<file path="src/rtl/pipe_hazard_ctrl_pkg.sv">
// Shared types for the pipeline hazard sequencer: FSM encoding, fill-port select
// values and the bundle of control outputs driven to the pipeline registers.
package pipe_hazard_ctrl_pkg;

    typedef enum logic [2:0] {
        RUN    = 3'd0,
        IMISS  = 3'd1,
        DMISS  = 3'd2,
        DRAIN  = 3'd3,
        HALTED = 3'd4
    } ctrlState_e;

    localparam logic FILL_I = 1'b0;
    localparam logic FILL_D = 1'b1;

    typedef struct packed {
        logic fillReq;
        logic fillSel;
        logic pcEn;
        logic ifidEn;
        logic ifidFlush;
        logic idexEn;
        logic idexFlush;
        logic exmemEn;
        logic memwbEn;
        logic halted;
    } ctrlOut_t;

    localparam ctrlOut_t CTRL_RUN = '{
        fillReq: 1'b0, fillSel: FILL_I, pcEn: 1'b1, ifidEn: 1'b1, ifidFlush: 1'b0,
        idexEn: 1'b1, idexFlush: 1'b0, exmemEn: 1'b1, memwbEn: 1'b1, halted: 1'b0
    };

    localparam ctrlOut_t CTRL_FROZEN = '{
        fillReq: 1'b0, fillSel: FILL_I, pcEn: 1'b0, ifidEn: 1'b0, ifidFlush: 1'b0,
        idexEn: 1'b0, idexFlush: 1'b0, exmemEn: 1'b0, memwbEn: 1'b0, halted: 1'b0
    };

    // Hold PC and IF/ID, feed a bubble into EX; EX/MEM/WB keep moving.
    function automatic ctrlOut_t frontStall(input ctrlOut_t base);
        ctrlOut_t o;
        o           = base;
        o.pcEn      = 1'b0;
        o.ifidEn    = 1'b0;
        o.idexFlush = 1'b1;
        return o;
    endfunction

endpackage

</file>
<file path="src/rtl/pipe_hazard_ctrl_hazard_detect.sv">
// Load-use hazard detection: a load in EX whose destination is read by the
// instruction in ID. Register 0 is hard-wired and never creates a hazard.
module pipe_hazard_ctrl_hazard_detect #(
    parameter int REG_W = 4
) (
    input  logic [REG_W-1:0] srcReg1,
    input  logic [REG_W-1:0] srcReg2,
    input  logic             use1,
    input  logic             use2,
    input  logic             exMemRead,
    input  logic [REG_W-1:0] exDstReg,
    output logic             loadUse
);

    logic hit1;
    logic hit2;

    assign hit1    = use1 && (srcReg1 == exDstReg);
    assign hit2    = use2 && (srcReg2 == exDstReg);
    assign loadUse = exMemRead && (exDstReg != '0) && (hit1 || hit2);

endmodule

</file>
<file path="src/rtl/pipe_hazard_ctrl.sv">
// Central sequencer for the five-stage pipeline: stalls, flushes, fill-port
// arbitration and halt draining. Define PIPE_HAZARD_PERF_EN to add stall_cnt.
module pipe_hazard_ctrl
    import pipe_hazard_ctrl_pkg::*;
#(
    parameter int REG_W = 4,
    parameter int CNT_W = 16
) (
    input  logic             clk,
    input  logic             rst,
    input  logic [REG_W-1:0] id_SrcReg1,
    input  logic [REG_W-1:0] id_SrcReg2,
    input  logic             id_use1,
    input  logic             id_use2,
    input  logic             id_hlt,
    input  logic             br_taken,
    input  logic             ex_MemRead,
    input  logic [REG_W-1:0] ex_DstReg,
    input  logic             wb_hlt,
    input  logic             i_miss,
    input  logic             d_miss,
    input  logic             fill_done,
    output logic             fill_req,
    output logic             fill_sel,
    output logic             pc_en,
    output logic             ifid_en,
    output logic             ifid_flush,
    output logic             idex_en,
    output logic             idex_flush,
    output logic             exmem_en,
    output logic             memwb_en,
`ifdef PIPE_HAZARD_PERF_EN
    output logic [CNT_W-1:0] stall_cnt,
`endif
    output logic             halted
);

    if (CNT_W < 1) begin : gCntWidthCheck
        $error("CNT_W must be at least 1");
    end

    ctrlState_e state;
    logic       haltPend;
    logic       loadUse;
    ctrlOut_t   ctrl;

    pipe_hazard_ctrl_hazard_detect #(
        .REG_W(REG_W)
    ) uHazard (
        .srcReg1   (id_SrcReg1),
        .srcReg2   (id_SrcReg2),
        .use1      (id_use1),
        .use2      (id_use2),
        .exMemRead (ex_MemRead),
        .exDstReg  (ex_DstReg),
        .loadUse   (loadUse)
    );

    // NOTE: non-blocking assignments so every flop samples pre-edge values.
    always_ff @(posedge clk or negedge rst) begin
        if (!rst) begin
            state    <= RUN;
            haltPend <= 1'b0;
        end else begin
            case (state)
                RUN: begin
                    if (d_miss) begin
                        state <= DMISS;
                    end else if (i_miss) begin
                        state <= IMISS;
                    end else if (id_hlt && !loadUse) begin
                        state    <= DRAIN;
                        haltPend <= 1'b1;
                    end
                end
                // A concurrent D miss aborts the I fill; the I miss is re-seen from RUN.
                IMISS: begin
                    if (d_miss) begin
                        state <= DMISS;
                    end else if (fill_done) begin
                        state <= RUN;
                    end
                end
                DMISS: begin
                    if (fill_done) begin
                        state <= haltPend ? DRAIN : RUN;
                    end
                end
                DRAIN: begin
                    if (d_miss) begin
                        state <= DMISS;
                    end else if (wb_hlt) begin
                        state <= HALTED;
                    end
                end
                HALTED: state <= HALTED;
                default: state <= RUN;
            endcase
        end
    end

    // NOTE: ctrl gets a full default before the case so no latch is inferred.
    always_comb begin
        ctrl = CTRL_RUN;
        case (state)
            RUN: begin
                if (loadUse) begin
                    ctrl = frontStall(CTRL_RUN);
                end else if (br_taken) begin
                    ctrl.ifidFlush = 1'b1;
                end else if (id_hlt) begin
                    ctrl.pcEn      = 1'b0;
                    ctrl.ifidFlush = 1'b1;
                end
            end
            IMISS: begin
                ctrl         = frontStall(CTRL_RUN);
                ctrl.fillReq = 1'b1;
                ctrl.fillSel = FILL_I;
            end
            DMISS: begin
                ctrl         = CTRL_FROZEN;
                ctrl.fillReq = 1'b1;
                ctrl.fillSel = FILL_D;
            end
            DRAIN: ctrl = frontStall(CTRL_RUN);
            HALTED: begin
                ctrl        = CTRL_FROZEN;
                ctrl.halted = 1'b1;
            end
            default: ctrl = CTRL_RUN;
        endcase
    end

    assign fill_req   = ctrl.fillReq;
    assign fill_sel   = ctrl.fillSel;
    assign pc_en      = ctrl.pcEn;
    assign ifid_en    = ctrl.ifidEn;
    assign ifid_flush = ctrl.ifidFlush;
    assign idex_en    = ctrl.idexEn;
    assign idex_flush = ctrl.idexFlush;
    assign exmem_en   = ctrl.exmemEn;
    assign memwb_en   = ctrl.memwbEn;
    assign halted     = ctrl.halted;

`ifdef PIPE_HAZARD_PERF_EN
    logic [CNT_W-1:0] stallCnt;

    // Counts cycles the PC is held; saturates rather than wrapping.
    always_ff @(posedge clk or negedge rst) begin
        if (!rst) begin
            stallCnt <= '0;
        end else if (!ctrl.pcEn && (state != HALTED) && (stallCnt != '1)) begin
            stallCnt <= stallCnt + {{(CNT_W-1){1'b0}}, 1'b1};
        end
    end

    assign stall_cnt = stallCnt;
`endif

endmodule

</file>
<file path="config.mk">
export PLATFORM = ihp-sg13g2
export DESIGN_NAME = pipe_hazard_ctrl
export DESIGN_NICKNAME = d
export VERILOG_FILES = /design/src/rtl/pipe_hazard_ctrl_pkg.sv /design/src/rtl/pipe_hazard_ctrl_hazard_detect.sv /design/src/rtl/pipe_hazard_ctrl.sv
export SDC_FILE = /design/constraint.sdc
export NUM_CORES = 1
export LEC_CHECK = 0
export ABC_AREA = 1
export BUFFER_PORTS_ARGS = -buffer_cell sg13g2_buf_2
export CORE_AREA = 20 20 83 86
export DETAILED_ROUTE_END_ITERATION = 8
export DIE_AREA = 0 0 103 106
export GPL_TIMING_DRIVEN = 0
export PLACE_DENSITY_LB_ADDON = 0.3
export SLEW_MARGIN = 20
export SYNTH_ARGS = -nofsm -noshare
export SYNTH_HDL_FRONTEND = slang
export SYNTH_SLANG_ARGS = --single-unit
</file>
<file path="constraint.sdc">
create_clock -name clk -period 0.95 [get_ports clk]
set_clock_uncertainty 0.15 [all_clocks]
set_input_delay 0.0475 -clock clk [delete_from_list [all_inputs] [get_ports clk]]
set_output_delay 0.0475 -clock clk [all_outputs]
set_load 0.02 [all_outputs]
</file>
<file path="ihp-sg13g2_excerpts/config.mk">
# Some lines of ihp-sg13g2/config.mk
# The design's config.mk overrides what is set with ?=.
export DONT_USE_CELLS += \
sg13g2_lgcp_1 \
sg13g2_sighold \
sg13g2_slgcp_1 \
sg13g2_dfrbp_2
export IO_PLACER_V ?= Metal2
export IO_PLACER_H ?= Metal3
export CORE_MARGIN ?= 17.5
export PLACE_DENSITY ?= 0.65
export MIN_ROUTING_LAYER    ?= Metal2
export MAX_ROUTING_LAYER    ?= Metal5
</file>
<file path="ihp-sg13g2_excerpts/tech.lef">
# Some lines of ihp-sg13g2/lef/sg13g2_tech.lef
LAYER Metal1
  TYPE ROUTING ;
  DIRECTION HORIZONTAL ;
  PITCH 0.42 ;
  WIDTH 0.16 ;
END Metal1
LAYER Metal2
  TYPE ROUTING ;
  DIRECTION VERTICAL ;
  PITCH 0.48 ;
  WIDTH 0.20 ;
END Metal2
LAYER Metal3
  TYPE ROUTING ;
  DIRECTION HORIZONTAL ;
  PITCH 0.42 ;
  WIDTH 0.20 ;
END Metal3
LAYER Metal4
  TYPE ROUTING ;
  DIRECTION VERTICAL ;
  PITCH 0.48 ;
  WIDTH 0.20 ;
END Metal4
LAYER Metal5
  TYPE ROUTING ;
  DIRECTION HORIZONTAL ;
  PITCH 0.42 ;
  WIDTH 0.20 ;
END Metal5
# Some lines of ihp-sg13g2/lef/sg13g2_stdcell.lef
SITE CoreSite
  CLASS CORE ;
  SIZE 0.48 BY 3.78 ;
END CoreSite
</file>
<file path="ihp-sg13g2_excerpts/setRC.tcl">
# Some lines of ihp-sg13g2/setRC.tcl
# Resistance in kohm and capacitance in pF, per um of wire. Final timing uses extracted values instead.
set_layer_rc -layer Metal2 -resistance 2.53519E-03 -capacitance 1.69121E-04
set_layer_rc -layer Metal3 -resistance 1.54329E-03 -capacitance 1.82832E-04
set_layer_rc -layer Metal4 -resistance 6.31424E-04 -capacitance 1.66454E-04
set_layer_rc -layer Metal5 -resistance 6.84051E-04 -capacitance 8.57431E-05
set_wire_rc -signal -resistance 2.07259E-03 -capacitance 1.73072E-04
set_wire_rc -clock -resistance 2.48603E-03 -capacitance 1.44812E-04
</file>
<file path="ihp-sg13g2_excerpts/cells.lib">
/* Excerpt of the cell library that the flow read, with its values unchanged. It holds, for a
   selection of cell families, the type with the most total area after synthesis (run 1). It also
   covers part of the worst setup path after layout (run 1). Some of that path's arcs have their
   delay table, in full. The other tables are samples, cut to their first index points. Other cells,
   attributes and tables are omitted. */
/* ihp-sg13g2/lib/sg13g2_stdcell_typ_1p20V_25C.lib */
library (sg13g2_stdcell_typ_1p20V_25C) {
  delay_model : table_lookup;
  capacitive_load_unit (1,pf);
  leakage_power_unit : "1pW";
  time_unit : "1ns";
  voltage_unit : "1V";
  input_threshold_pct_fall : 50;
  input_threshold_pct_rise : 50;
  nom_temperature : 25;
  nom_voltage : 1.2;
  output_threshold_pct_fall : 50;
  output_threshold_pct_rise : 50;
  slew_lower_threshold_pct_fall : 20;
  slew_lower_threshold_pct_rise : 20;
  slew_upper_threshold_pct_fall : 80;
  slew_upper_threshold_pct_rise : 80;
  operating_conditions (sg13g2_stdcell_typ_1p20V_25C) {
    process : 1;
    temperature : 25;
    voltage : 1.2;
  }
  lu_table_template (TIMING_DELAY_7x7ds1) {
    variable_1 : input_net_transition;
    variable_2 : total_output_net_capacitance;
  }
  power_lut_template (passive_POWER_7x1ds1) {
    variable_1 : input_transition_time;
  }
  cell (sg13g2_a21oi_1) {
    area : 9.072;
    cell_leakage_power : 114.477;
    pin (Y) {
      direction : "output";
      function : "!((A1*A2)+B1)";
      max_capacitance : 0.3;
    }
    pin (A1) {
      direction : "input";
      capacitance : 0.00301392;
      rise_capacitance : 0.00298592;
      fall_capacitance : 0.00304192;
    }
    pin (A2) {
      direction : "input";
      capacitance : 0.00304949;
      rise_capacitance : 0.00309582;
      fall_capacitance : 0.00300316;
    }
    pin (B1) {
      direction : "input";
      capacitance : 0.00287829;
      rise_capacitance : 0.0029488;
      fall_capacitance : 0.00280779;
    }
  }
  cell (sg13g2_dfrbpq_1) {
    area : 48.9888;
    cell_leakage_power : 510.516;
    pin (Q) {
      direction : "output";
      function : "IQ";
      max_capacitance : 0.3;
    }
    pin (CLK) {
      direction : "input";
      capacitance : 0.00276968;
      rise_capacitance : 0.00296935;
      fall_capacitance : 0.00253673;
      internal_power () {
        rise_power (passive_POWER_7x1ds1) {
          index_1 ("0.0186, 0.0966, 0.174");
          values ( \
            "0.0110468, 0.0106605, 0.0106869" \
          );
        }
      }
    }
    pin (D) {
      direction : "input";
      capacitance : 0.00141962;
      rise_capacitance : 0.00140953;
      fall_capacitance : 0.00142972;
    }
    pin (RESET_B) {
      direction : "input";
      capacitance : 0.00508666;
      rise_capacitance : 0.00509659;
      fall_capacitance : 0.00507838;
    }
    ff (IQ,IQN) {
      clear : "RESET_B'";
      clocked_on : "CLK";
      next_state : "D";
    }
  }
  cell (sg13g2_inv_1) {
    area : 5.4432;
    cell_leakage_power : 63.0032;
    pin (Y) {
      direction : "output";
      function : "!(A)";
      max_capacitance : 0.3;
    }
    pin (A) {
      direction : "input";
      capacitance : 0.00286745;
      rise_capacitance : 0.0029192;
      fall_capacitance : 0.00281571;
    }
  }
  cell (sg13g2_nand2_1) {
    area : 7.2576;
    cell_leakage_power : 81.2456;
    pin (Y) {
      direction : "output";
      function : "!(A*B)";
      max_capacitance : 0.3;
    }
    pin (A) {
      direction : "input";
      capacitance : 0.00288593;
      rise_capacitance : 0.00292764;
      fall_capacitance : 0.00284422;
    }
    pin (B) {
      direction : "input";
      capacitance : 0.00297812;
      rise_capacitance : 0.00309603;
      fall_capacitance : 0.0028602;
    }
  }
  cell (sg13g2_nand2_2) {
    area : 10.8864;
    pin (Y) {
      direction : "output";
      function : "!(A*B)";
      max_capacitance : 0.6;
      timing () {
        related_pin : "A";
        timing_sense : negative_unate;
        timing_type : combinational;
        cell_rise (TIMING_DELAY_7x7ds1) {
          index_1 ("0.0186, 0.0966, 0.174, 0.3294, 0.6408, 1.263, 2.5074");
          index_2 ("0.001, 0.0468, 0.078, 0.1296, 0.216, 0.36, 0.6");
          values ( \
            "0.0204448, 0.0866931, 0.130066, 0.201709, 0.321519, 0.521535, 0.854174", \
            "0.0389719, 0.129352, 0.17423, 0.246253, 0.366263, 0.566894, 0.898911", \
            "0.0479238, 0.162963, 0.213153, 0.287989, 0.408361, 0.608127, 0.94122", \
            "0.0586559, 0.215349, 0.278572, 0.365618, 0.493871, 0.696396, 1.0294", \
            "0.0700427, 0.290943, 0.376267, 0.490198, 0.644725, 0.866484, 1.20814", \
            "0.0791267, 0.387389, 0.510154, 0.665455, 0.870482, 1.14542, 1.53377", \
            "0.0791996, 0.503868, 0.678895, 0.90381, 1.19155, 1.56492, 2.05927" \
          );
        }
      }
    }
    pin (A) {
      direction : "input";
      capacitance : 0.00559162;
      rise_capacitance : 0.00568422;
      fall_capacitance : 0.00549903;
    }
    pin (B) {
      direction : "input";
      capacitance : 0.00571313;
      rise_capacitance : 0.00595231;
      fall_capacitance : 0.00547395;
    }
  }
  cell (sg13g2_nor2_1) {
    area : 7.2576;
    cell_leakage_power : 82.9235;
    pin (Y) {
      direction : "output";
      function : "!(A+B)";
      max_capacitance : 0.3;
    }
    pin (A) {
      direction : "input";
      capacitance : 0.00304068;
      rise_capacitance : 0.00301218;
      fall_capacitance : 0.00306918;
    }
    pin (B) {
      direction : "input";
      capacitance : 0.00291906;
      rise_capacitance : 0.00299277;
      fall_capacitance : 0.00284534;
    }
  }
  cell (sg13g2_nor2_2) {
    area : 10.8864;
    pin (Y) {
      direction : "output";
      function : "!(A+B)";
      max_capacitance : 0.3;
      timing () {
        related_pin : "B";
        timing_sense : negative_unate;
        timing_type : combinational;
        cell_fall (TIMING_DELAY_7x7ds1) {
          index_1 ("0.0186, 0.0966, 0.174, 0.3294, 0.6408, 1.263, 2.5074");
          index_2 ("0.001, 0.0234, 0.039, 0.0648, 0.108, 0.18, 0.3");
          values ( \
            "0.0197571, 0.0476104, 0.0650549, 0.0937577, 0.141823, 0.221673, 0.354802", \
            "0.0386333, 0.0870498, 0.10944, 0.141944, 0.191559, 0.271936, 0.405015", \
            "0.0485818, 0.112864, 0.141504, 0.180362, 0.23623, 0.320312, 0.454285", \
            "0.060578, 0.150354, 0.188545, 0.239802, 0.308881, 0.40617, 0.549165", \
            "0.0757694, 0.202549, 0.257308, 0.327136, 0.420615, 0.5438, 0.714947", \
            "0.0931214, 0.270547, 0.349765, 0.451501, 0.580804, 0.751288, 0.973879", \
            "0.108972, 0.352664, 0.46555, 0.612956, 0.803258, 1.04346, 1.35258" \
          );
        }
      }
    }
    pin (A) {
      direction : "input";
      capacitance : 0.00580332;
      rise_capacitance : 0.0057576;
      fall_capacitance : 0.00584904;
    }
    pin (B) {
      direction : "input";
      capacitance : 0.00560432;
      rise_capacitance : 0.00575112;
      fall_capacitance : 0.00545751;
    }
  }
}
</file>
Yosys cells after proc, flatten, opt, wreduce, memory -nomap -nowiden
Index checks and enable logic that the tools add are counted.
{"block": "classes", "n_eq_ne": 10, "muxes": 19, "bitwise": 2, "n_reduce_logical": 11}
{"operator": "10-bit case mux with 5 select lines", "n": 1}
{"operator": "3-bit 2-to-1 mux", "n": 8}
{"operator": "3-bit case mux with 5 select lines", "n": 1}
{"operator": "4-bit == test", "n": 2}
{"operator": "4-bit AND reduction", "n": 2}
{"operator": "1-bit 2-to-1 mux", "n": 7}
{"operator": "3-bit by 2-bit == test with 1-bit output (second input constant)", "n": 2}
{"operator": "3-bit inequality test (second input constant)", "n": 2}
{"operator": "1-bit logical AND", "n": 5}
{"operator": "4-bit 2-to-1 mux", "n": 1}
{"operator": "4-bit inequality test (second input constant)", "n": 1}
{"operator": "4-bit nonzero test", "n": 1}
{"operator": "3-bit by 1-bit == test with 1-bit output (second input constant)", "n": 1}
{"operator": "3-bit == test (second input constant)", "n": 1}
{"operator": "3-bit zero test", "n": 1}
{"operator": "2-bit 2-to-1 mux", "n": 1}
{"operator": "2-bit inequality test (second input constant)", "n": 1}
{"operator": "1-bit inverter", "n": 2}
{"operator": "1-bit zero test", "n": 1}
{"operator": "1-bit logical OR", "n": 1}
{"block": "word_totals", "register_bits": 4, "output_inout_bits": 10, "wordCells": 44}

Longest topological paths before layout
Gate-level depths: netlist (run 1).
{"block": "logic_depth", "depth_word": 10, "depth_mapped": 12, "ltp_nobuf": 12}

Hierarchy
Synthesis (run 1) repeated with hierarchy kept, for this count alone.
{"block": "hier_totals", "cells_unflattened": 96, "hier_area_um2": 972.5}
{"mod": "pipe_hazard_ctrl", "n_inst": 1, "cells_each": 62, "area_each_um2": 664.1, "seq_area_each_um2": 196.0}
{"mod": "pipe_hazard_ctrl_hazard_detect", "n_inst": 1, "cells_each": 34, "area_each_um2": 308.4, "seq_area_each_um2": 0.0}

Worst setup path after synthesis (run 1)
Ideal clock, no wire load.
{"block": "synth_path", "path_type": "flip-flop to flip-flop", "start": "reg state[1]", "end": "reg state[1]", "setup_ns": 0.118, "arrival_time_ns": 0.799, "required_ns": 0.682, "path_slack_ns": -0.118, "stages_incl_launch_ff": 9, "n_path_buf": 0, "period_less_slack_ns": 1.068, "cell_sequence": "dfrbpq_1 > inv_1 > nor3_2 > a21oi_1 > nor3_1 > nor2_1 > nand2_2 > nand2_1 > nand2_1"}
{"block": "synth_between", "elab_chain_cells": 3, "word_cells_on_any_way": 11, "classes_between": "eq/ne (8); mux (1); reduce/logical (2)"}
{"item": "start: declaration", "line_no": "pipe_hazard_ctrl.sv:42", "rtl": "ctrlState_e state;"}
{"item": "start signal: assignment", "line_no": "pipe_hazard_ctrl.sv:86", "rtl": "state <= haltPend ? DRAIN : RUN;"}
{"item": "3-bit by 1-bit == test with 1-bit output, or another cell as far along", "line_no": "pipe_hazard_ctrl.sv:65", "rtl": "case (state)"}
{"item": "3-bit inequality test (no line), or another cell as far along"}
{"item": "4-bit AND reduction (no line)"}
Parallel ways exist; a longest one is shown, timed or not.
A chain may end at the register's enable or synchronous reset.

Worst setup path after layout (run 1)
Same ends and word-level chain as after synthesis.

The excerpt's cells in the synthesized netlist (run 1)
{"cell": "dfrbpq_1", "n": 4, "total_area_um2": 196.0}
{"cell": "nand2_1", "n": 22, "total_area_um2": 159.7}
{"cell": "nand2_2", "n": 6, "total_area_um2": 65.3}
{"cell": "nor2_1", "n": 9, "total_area_um2": 65.3}
{"cell": "inv_1", "n": 11, "total_area_um2": 59.9}
{"cell": "a21oi_1", "n": 5, "total_area_um2": 45.4}
{"cell": "nor2_2", "n": 2, "total_area_um2": 21.8}
{"cell": "other types (10)", "n": 24, "total_area_um2": 244.9}
{"cell": "all cells", "n": 83, "total_area_um2": 858.2}

Cell delays on the worst setup path of the routed design (run 1)
With extracted wires. A load is pins plus wire; the timer also models wire resistance, so a delay can differ from the table's value at that load.
{"block": "layout_path_start", "path_type": "flip-flop to flip-flop", "launch_clk_at_ns": 0.1341}
{"cell": "dfrbpq_2", "arc": "CLK->Q", "edges": "rise->rise", "input_wire_delay_ns": 0.0000, "input_transition_ns": 0.0286, "load_pF": 0.0181, "arc_delay_ns": 0.1990}
{"cell": "buf_1", "arc": "A->X", "edges": "rise->rise", "input_wire_delay_ns": 0.0000, "input_transition_ns": 0.0493, "load_pF": 0.0130, "arc_delay_ns": 0.0980}
{"cell": "buf_1", "arc": "A->X", "edges": "rise->rise", "input_wire_delay_ns": 0.0000, "input_transition_ns": 0.0614, "load_pF": 0.0107, "arc_delay_ns": 0.0964}
{"cell": "nand3_1", "arc": "B->Y", "edges": "rise->fall", "input_wire_delay_ns": 0.0001, "input_transition_ns": 0.0527, "load_pF": 0.0071, "arc_delay_ns": 0.1024}
{"cell": "nor2_1", "arc": "B->Y", "edges": "fall->rise", "input_wire_delay_ns": 0.0000, "input_transition_ns": 0.0924, "load_pF": 0.0063, "arc_delay_ns": 0.0910}
{"cell": "nor2_2", "arc": "B->Y", "edges": "rise->fall", "input_wire_delay_ns": 0.0000, "input_transition_ns": 0.0793, "load_pF": 0.0134, "arc_delay_ns": 0.0586}
{"cell": "nand2_2", "arc": "A->Y", "edges": "fall->rise", "input_wire_delay_ns": 0.0001, "input_transition_ns": 0.0451, "load_pF": 0.0115, "arc_delay_ns": 0.0438}
{"cell": "nand2_1", "arc": "A->Y", "edges": "rise->fall", "input_wire_delay_ns": 0.0000, "input_transition_ns": 0.0434, "load_pF": 0.0034, "arc_delay_ns": 0.0483}
{"cell": "nand2_1", "arc": "B->Y", "edges": "fall->rise", "input_wire_delay_ns": 0.0000, "input_transition_ns": 0.0357, "load_pF": 0.0027, "arc_delay_ns": 0.0373}
{"block": "layout_capture", "arrival_time_ns": 0.9094, "required_ns": 0.8192, "path_slack_ns": -0.0902}

==> impl_results.md, run 1 <==
* Metal4 wire length at 0 µm
* CP peak stage delay at ~200 ps
* Number of synthesized register bits at 4
* CTS tree: built
* Power Dens Cells at around 1200 nW/µm²
* Final Hold Fails at 0
* DR DRC count at 0
* Chip Width at 103 µm
* Max-fanout violation count at 0
* Routed vias/inst at about 4.4
* Routed WL per cell at around 20 µm
* Initial antenna violation count at 0
* Final ANT Viol Nets at 0
* Overflow after GRT at 0
* Status: complete, but fails checks
* List of most frequent post-synthesis cells: nand2_1, inv_1, nor2_1
* Drt pass-1 iters at 4
* Max layer used: Metal3
* Port Buffer Count at 32
* Worst reg-to-reg setup slack at -90 ps
* Post-route setup slack at -90.2 ps
* Area of the multi-input gates at roughly 650 µm²
* Largest net degree at the start of global routing at 7
* WP data arrival at slightly above 900 ps
* Sequential cell area fraction in the yosys report at 0.228
* Crit end category: flop
* Pre-CTS setup slack at -146 ps
* Fin util at 0.426
* GRT Total Usage at 0.0359
* Min Tclk post-route at ~1000 ps
* Syn-to-layout area delta at 87.5%
* RSZ-0062 raised after global routing: true
* Worst hold path type: input port to flop
* Max stage delay cell, worst path: dfrbpq_2
* TritonCTS Buffers at 3
* Fmax achieved at 0.961 GHz
* Top-level port count at 33
* Post-synth top area cell: dfrbpq_1
* Kind of critical path: flop to flop
* Avg Synthesized Cell Area at ~10 µm²
* H-tree depth at 1
* Filler instances at 270
* Pleak at ~140 nW
* First-pass GRT wire length at approximately 4200 µm
* Max transition margin at 0.932
* Clock root buffer: buf_2
* Net Count, Synth at about 110
* Initial Util at 0.227
* Die area at around 11000 µm²
* Max_cap viols at 0
* DR vias at 605
* Top-count cell post-synth: nand2_1
* Clock transition at path regs at 30 ps
* Vias in the first global route at between 600 and 700
* Setup TNS at -580 ps
* Post-Syn Instances at 83
* CP Max Fanout at 3
* Top-area cell type share of the netlist area at 0.228
* Die Span Y at about 110 µm
* Library cells used by synthesis at 17
* CP startpoint kind: flop
* Clk Latency, worst-skew pair at ~140 ps
* CTS Sinks at 4
* Post-Syn Area at about 860 µm²
* Max Root-Sink Buffers at 2
* Net count, final at about 160
* Core Rows at 16
* Final setup vio count at 10
* Post-Route WL at about 2800 µm
* Post-DP HPWL at ~2100 µm
* First-iteration detailed-routing DRC count at 23
* Synth Flop Type: dfrbpq_1
* Failing checks: negative setup slack
* Warnings from Yosys at 1
* Gpl congestion at 0.512
* Layout cell share with drive strength beyond 1 at 0.511
* Metal2 WL at 1900 µm
* Antenna Diode Count at 0
* CORE AREA at 3770 µm²
* Final Max Slew Viols at 0
* Worst path required time at 820 ps
* # Taps at 0
* Synth top area cells: dfrbpq_1, nand2_1, nand2_2
* CP cell instances: buf_1 -> buf_1 -> nand3_1 -> nor2_1 -> nor2_2 -> nand2_2 -> nand2_1 -> nand2_1
* Routed length on Metal3 at 858 µm
* Worst-Margin Slew at about 170 ps
* Register area at 201 µm²
* Final Cycle Share at 1.09
* Peak supply drop at between 5000 and 6000 µV
final timing paths:
kind | startpoint | endpoint | cells after the start
max | state[1] | state[1] | 8
min | wb_hlt | state[2] | 5
max reg2reg | state[1] | state[1] | 8
min reg2reg | haltPend | haltPend | 1
max in group asynchronous | rst | state[1] | 2
min in group asynchronous | rst | state[0] | 2
flip-flops by register name, summed over array words and instances, names as in the netlist:
register,count
state,3
haltPend,1
repair_timing:
action / in CTS / in global routing
setup buffers: 15 / 5
pin swaps: 17 / 11
resized for setup: 17 / 15
hold endpoints to repair: 5 / 0
hold buffers: 2 / 0
setup endpoints to repair: 12 / 14
cell type report:
type                            instances  share of cell area
Multi-Input combinational cell         65               0.404
Timing Repair Buffer                   52               0.386
Sequential cell                         4               0.125
Inverter                               12              0.0530
Clock buffer                            4              0.0214
Buffer                                  2              0.0113
cells in the final DEF (no fill, tap or decap), drive strengths merged:
cell type,synthesis,routed
nor3,3,3
inv,12,12
xnor2,2,2
o21ai,3,3
buf,2,56
xor2,2,2
nor2,11,11
a21oi,5,5
dlygate4sd3,0,2
nor2b,3,3
dfrbpq,4,4
nand3,5,5
nand2b,3,3
nand2,28,28
worst max-delay path: cells and delay by family, from the launching register on:
family / cells / cell delay, ps
buffers and inverters: 2 / 200
DFF: 1 / 200
and+or+nand+nor: 6 / 380
layer usage:
layer,vias to the layer above,global-route usage
Metal5,-,0
Metal2,234,0.113
Metal4,0,0
Metal3,0,0.0418
Metal1,371,-
report_power, final:
group / switching [W] / internal [W]
combinational: 0.000662 / 0.000728
clock: 0.0000430 / 0.0000734
sequential: 0.0000518 / 0.000343
total: 0.000757 / 0.00114
cell families after synthesis:
| kind of cell | count (synthesis) | share of synthesized area |
|---|---|---|
| AO/OA/AOI/OAI | 8 | 0.0846 |
| flip-flops | 4 | 0.228 |
| AND/OR/NAND/NOR | 53 | 0.520 |
| XOR/XNOR | 4 | 0.0677 |
| buffers and inverters | 14 | 0.0994 |
stage by stage:
step | hold slack, ps | power, W | cells | cell area [µm²]
after floorplan | -5.49 | 0.000932 | 83 | 884
after global placement | 99.1 | 0.00124 | 115 | 1170
after detailed placement | 98.0 | 0.00125 | 115 | 1170
after CTS | 51.5 | 0.00173 | 136 | 1440
after global routing | 75.0 | 0.00204 | 139 | 1610
final | 54.8 | 0.00190 | 139 | 1610
Power figures use the tool's default switching activity.
==> run 2, diff against run 1 <==
--- a/constraint.sdc
+++ b/constraint.sdc
@@ -4,2 +4,2 @@
 set_output_delay 0.0475 -clock clk [all_outputs]
-set_load 0.02 [all_outputs]
+set_load 0.1 [all_outputs]
==> run 2 against run 1 <==
Net effect: the run ends with negative hold slack, negative setup slack unresolved; combinational power is 68% higher; die area stayed put; hold slack worse by 68 ps; sequential power is 2% higher; utilization is 1.3 points higher; largest power group unchanged; highest routed layer is now Metal4.
==> impl_results.md, run 2 (synthesis results as in run 1) <==
* Most frequent cells in the layout: buf_2, nand2_1, buf_8, buf_1, nand2_2
* Most flop-heavy register: state
* First-iteration detailed-routing DRC count at 12 (-48%)
* Final cell count without fillers at 136 (-2.2%)
* Die area at 10900 µm² (unchanged)
* Die Span Y at 106 µm (unchanged)
* Max-fanout violation count at 0 (unchanged)
* Failing checks: negative hold slack, negative setup slack
* CTS Sinks at 4 (unchanged)
* Post-Route WL at 2650 µm (-4.1%)
* DR vias at 610 (+0.83%)
* Layout cell share with drive strength beyond 1 at 0.515 (+0.00391)
* Syn-to-layout area delta at 93.0%
* Clock transition at path regs at 30 ps (about the same)
* Max transition margin at 0.939 (+0.00706)
* Leading registers by flop count: state (3), haltPend (1)
* Overflow after GRT at 0 (unchanged)
* Max stage delay cell, worst path: dfrbpq_2
* Fmax achieved at 0.909 GHz (-5.4%)
* Antenna Diode Count at 0 (unchanged)
* Gpl congestion at 0.500 (-2.4%)
* Initial antenna violation count at 0 (unchanged)
* Placed cell count at 115 (unchanged)
* Routed vias/inst at 4.49 (+3.1%)
* Clk Latency, worst-skew pair at 140 ps (about the same)
* # Taps at 0 (unchanged)
* Setup TNS at -813 ps (-233 ps)
* Pleak at 145 nW (about the same)
* Max Root-Sink Buffers at 2 (unchanged)
* Cell mode on critical path: nand2_2
* Max_cap viols at 0 (unchanged)
* Vias in the first global route at 630 (-6.5%)
* Peak supply drop at 10300 µV (+77%)
* First-pass GRT wire length at 3900 µm (-7.5%)
* Net count, final at 160 (-1.8%)
* Chip Width at 103 µm (unchanged)
* Tot Pwr at 0.00286 W (+50%)
* DR DRC count at 0 (unchanged)
* CP peak stage delay at 210 ps (about the same)
* Initial Util at 0.227 (unchanged)
* Top-level port count at 33 (unchanged)
* Status: complete, but fails checks
* CP cell instances: inv_4 -> nand2_2 -> nor2_2 -> nand2_2 -> o21ai_1 -> buf_8
* Worst-Margin Slew at 153 ps (-17.7 ps)
* CORE AREA at 3770 µm² (unchanged)
* CTS tree: built
* CP startpoint kind: flop
* Post-DP HPWL at 2130 µm (+1.4%)
* RSZ-0062 raised after global routing: true
* Commonest non-fill, non-tap cell in the layout: buf_2
* Max FFs per register at 3 (unchanged)
* Power Dens Cells at 1720 nW/µm² (+46%)
* Clock root buffer: buf_2
* Final ANT Viol Nets at 0 (unchanged)
* GRT Total Usage at 0.0333 (-0.00260)
* WHS at -13.3 ps (-68.1 ps)
* Worst hold path type: input port to flop
* Port Buffer Count at 32 (unchanged)
* Crit end category: output port
* Final Cycle Share at 1.16 (+0.0626)
* Final setup vio count at 11 (+1)
* Core Rows at 16 (unchanged)
* Final Max Slew Viols at 0 (unchanged)
* Largest net degree at the start of global routing at 7 (unchanged)
* Kind of critical path: flop to output port
* Routed WL per cell at 19.5 µm (-2.0%)
* CP Max Fanout at 4 (+1)
* WP data arrival at 900 ps (about the same)
* Worst path required time at 750 ps (-70 ps)
* H-tree depth at 1 (unchanged)
* Drt pass-1 iters at 4 (unchanged)
* TritonCTS Buffers at 3 (unchanged)
* Final Hold Fails at 1 (+1)
* Min Tclk post-route at 1100 ps (+59.5 ps)
* Post-route setup slack at -150 ps (-59.5 ps)
==> run 2: changes by cell type in the layout (fill, tap and decap cells not counted), sizes merged <==
cell / before / now
buf: 56 / 53
==> run 2: worst paths after layout <==
| path | from | endpoint | slack [ps] | cells past startpoint |
|---|---|---|---|---|
| max | state[1] | pc_en | -150 | 6 |
| min | i_miss | haltPend | -10 | 4 |
| max reg2reg | state[1] | state[0] | -80 | 8 |
| min reg2reg | haltPend | haltPend | 140 | 1 |
| max in group asynchronous | rst | state[2] | 310 | 2 |
| min in group asynchronous | rst | state[0] | 320 | 2 |
==> run 2: metrics by stage <==
step / setup WS, ps / utilization / instance area [µm²]
detailed placement: -142 / 0.327 / 1240
finish: -150 / 0.439 / 1660
CTS: -131 / 0.416 / 1570
floorplan: -506 / - / 945
global placement: -127 / 0.327 / 1240
global route: -205 / 0.439 / 1660
==> run 2: final cells by class <==
| class | instances | area, µm² |
|---|---|---|
| Fill cell | 256 | 2120 |
| Clock buffer | 4 | 34.5 |
| Multi-Input combinational cell | 65 | 633 |
| Timing Repair Buffer | 49 | 653 |
| Inverter | 12 | 87.1 |
| Sequential cell | 4 | 201 |
| Buffer | 2 | 47.2 |
==> run 2: per-layer routing <==
| layer | global-route usage | vias up | routed length [µm] | part of all wire |
|---|---|---|---|---|
| Metal5 | 0 | - | 0 | 0 |
| Metal4 | 0 | 0 | 25 | 0.0094 |
| Metal3 | 0.0379 | 8 | 817 | 0.31 |
| Metal2 | 0.106 | 238 | 1800 | 0.68 |
| Metal1 | - | 364 | - | - |
==> run 2: timing repair <==
item / 4_1_cts / 5_1_grt
endpoints found under the hold margin: 5 / 0
endpoints found under the setup margin: 14 / 14
hold buffers: 2 / 0
setup buffers: 6 / 11
pin swaps: 6 / 12
resized for setup: 30 / 4
==> run 2: critical path, delay by kind of cell, from the launching register on <==
family	cells	cell delay, ps
DFF	1	210
buffers and inverters	2	190
and+or+nand+nor	3	210
AOI/OAI and AO/OA	1	160
==> run 2: power breakdown <==
part	total, W	internal, W	switching, W
combinational	0.00234	0.000925	0.00141
sequential	0.000400	0.000343	0.0000570
clock	0.000118	0.0000734	0.0000441
total	0.00286	0.00134	0.00152
==> run 3, diff against run 2 <==
CELL_PAD_IN_SITES_DETAIL_PLACEMENT = 1   (was not set)
CELL_PAD_IN_SITES_GLOBAL_PLACEMENT = 1   (was not set)
==> run 3 against run 2 <==
Net effect: the flow still finishes with violations (negative hold slack, negative setup slack); total power up 12%; hold slack gained 7.6 ps; die area did not move; count of clock-buffer cells in the layout did not move; via count grew 10%; routed wire length grew 25%; final area rose by 12%; critical endpoint unchanged; largest cell class unchanged; highest routed layer unchanged.
==> impl_results.md, run 3 (synthesis results as in run 1) <==
* Gpl congestion at 0.497 (-0.62%)
* WHS at -5.73 ps (+7.61 ps)
* Final Max Slew Viols at 0 (unchanged)
* RR Startpoint: state[0]
* Max-fanout violation count at 0 (unchanged)
* Hold depth at 4 (unchanged)
* CP startpoint kind: flop
* Status: complete, but fails checks
* Final setup vio count at 14 (+3)
* Overflow after GRT at 0 (unchanged)
* Fmax achieved at 0.872 GHz (-4.1%)
* Antenna Diode Count at 0 (unchanged)
* RSZ-0062 raised after global routing: true
* Post-DP HPWL at 2260 µm (+6.1%)
* Clock root buffer: buf_2
* DR vias at 671 (+10%)
* Commonest non-fill, non-tap cell in the layout: buf_2
* CTS Sinks at 4 (unchanged)
* Clk Latency, worst-skew pair at 140 ps (about the same)
* Hold_sp: i_miss
* Worst reg-to-reg setup slack at -160 ps (-80 ps)
* TritonCTS Buffers at 3 (unchanged)
* Net count, final at 168 (+5.0%)
* Most flop-heavy register: state
* Die area at 10900 µm² (unchanged)
* Routed WL per cell at 23.0 µm (+18%)
* Max FFs per register at 3 (unchanged)
* Largest net degree at the start of global routing at 7 (unchanged)
* CORE AREA at 3770 µm² (unchanged)
* FF-to-FF End: state[1]
* WP data arrival at 950 ps (+50 ps)
* Syn-to-layout area delta at 117%
* First-iteration detailed-routing DRC count at 40 (+28)
* Max transition margin at 0.930 (-0.00886)
* H-tree depth at 1 (unchanged)
* Post-route setup slack at -196 ps (-46.8 ps)
* Final Cycle Share at 1.21 (+0.0492)
* Peak supply drop at 10600 µV (+2.8%)
* Cell mode on critical path: nand2_2
* First-pass GRT wire length at 4400 µm (+13%)
* Leading registers by flop count: state (3), haltPend (1)
* Vias in the first global route at 692 (+9.8%)
* Top-level port count at 33 (unchanged)
* Min Tclk post-route at 1150 ps (+46.8 ps)
* Clock transition at path regs at 30 ps (about the same)
* GRT Total Usage at 0.0378 (+0.00443)
* Max stage delay cell, worst path: dfrbpq_2
* Core Rows at 16 (unchanged)
* Placed cell count at 115 (unchanged)
* Max_cap viols at 0 (unchanged)
* Worst path required time at 750 ps (about the same)
* Port Buffer Count at 32 (unchanged)
* # Taps at 0 (unchanged)
* Failing checks: negative hold slack, negative setup slack
* CP Max Fanout at 3 (-1)
* Kind of critical path: flop to output port
* Drt pass-1 iters at 4 (unchanged)
* Chip Width at 103 µm (unchanged)
* Pleak at 125 nW (-13%)
* CP cell instances: inv_4 -> nand2_2 -> nor2_2 -> nand2_2 -> o21ai_1 -> buf_8
* CP peak stage delay at 200 ps (about the same)
* Final cell count without fillers at 144 (+5.9%)
* Power Dens Cells at 1720 nW/µm² (-0.53%)
* Most frequent cells in the layout: buf_2, nand2_2, buf_1, buf_8, nor2_2
* Worst R2R Path Depth at 8 (unchanged)
* Setup TNS at -1590 ps (-781 ps)
* CTS tree: built
* Hold Path End: haltPend
* Worst hold path type: input port to flop
* Max Root-Sink Buffers at 2 (unchanged)
* Worst-Margin Slew at 175 ps (+22.2 ps)
* Final Hold Fails at 1 (unchanged)
* Pre-CTS setup slack at -155 ps (-13.0 ps)
* Layout cell share with drive strength beyond 1 at 0.632 (+0.117)
* Initial Util at 0.227 (unchanged)
* Die Span Y at 106 µm (unchanged)
* Crit end category: output port
* Routed vias/inst at 4.66 (+3.9%)
* Initial antenna violation count at 0 (unchanged)
* Final ANT Viol Nets at 0 (unchanged)
* DR DRC count at 0 (unchanged)
* Post-Route WL at 3310 µm (+25%)
==> run 3: changes by cell type in the layout (fill, tap and decap cells not counted), sizes merged <==
cell | before | now
buf | 53 | 61
==> run 3: worst max path at each step <==
stage	start	to	slack [ps]	cells after the start
floorplan	state[1]	state[1]	-510	8
global placement	state[0]	state[1]	-140	9
detailed placement	ex_DstReg[1]	pc_en	-150	10
CTS	state[0]	pc_en	-140	6
global route	state[1]	pc_en	-260	6
finish	state[1]	pc_en	-200	6
==> run 3: repair_timing <==
action | in CTS | in global routing
endpoints found under the setup margin | 14 | 14
gates resized for setup | 33 | 28
endpoints found under the hold margin | 5 | 0
setup buffers | 15 | 9
pin swaps | 9 | 20
hold buffers | 2 | 0
==> run 3: through the flow <==
step	instance area (µm²)	utilization	total power [W]
after floorplan	945	-	0.00186
after global placement	1240	0.327	0.00217
after detailed placement	1240	0.327	0.00218
after CTS	1630	0.432	0.00300
after global routing	1860	0.494	0.00335
final	1860	0.494	0.00320
==> run 3: cell type report <==
cell class / instances / area (µm²)
flip-flops and latches: 4 / 201
inverters: 12 / 87.1
multi-input cells: 65 / 697
clock buffers: 4 / 34.5
plain buffers: 2 / 47.2
fillers: 278 / 1910
repair buffers: 57 / 797
==> run 3: per-layer routing <==
layer	up-vias	track usage	part of all wire	routed length (µm)
Metal5	-	0	0	0
Metal4	0	0	0.014	48
Metal3	4	0.0438	0.30	1010
Metal2	287	0.119	0.68	2260
Metal1	380	-	-	-
==> run 3: critical path, delay by kind of cell (launching register included) <==
family | cells | cell delay [ps]
flops | 1 | 200
buf+inv | 2 | 200
compound gates | 1 | 170
simple gates | 3 | 250
==> run 3: power by group <==
group	total [W]	switching [W]	internal, W
Clock	0.000118	0.0000441	0.0000734
Combinational	0.00268	0.00155	0.00113
Sequential	0.000399	0.0000565	0.000343
Total	0.00320	0.00165	0.00155
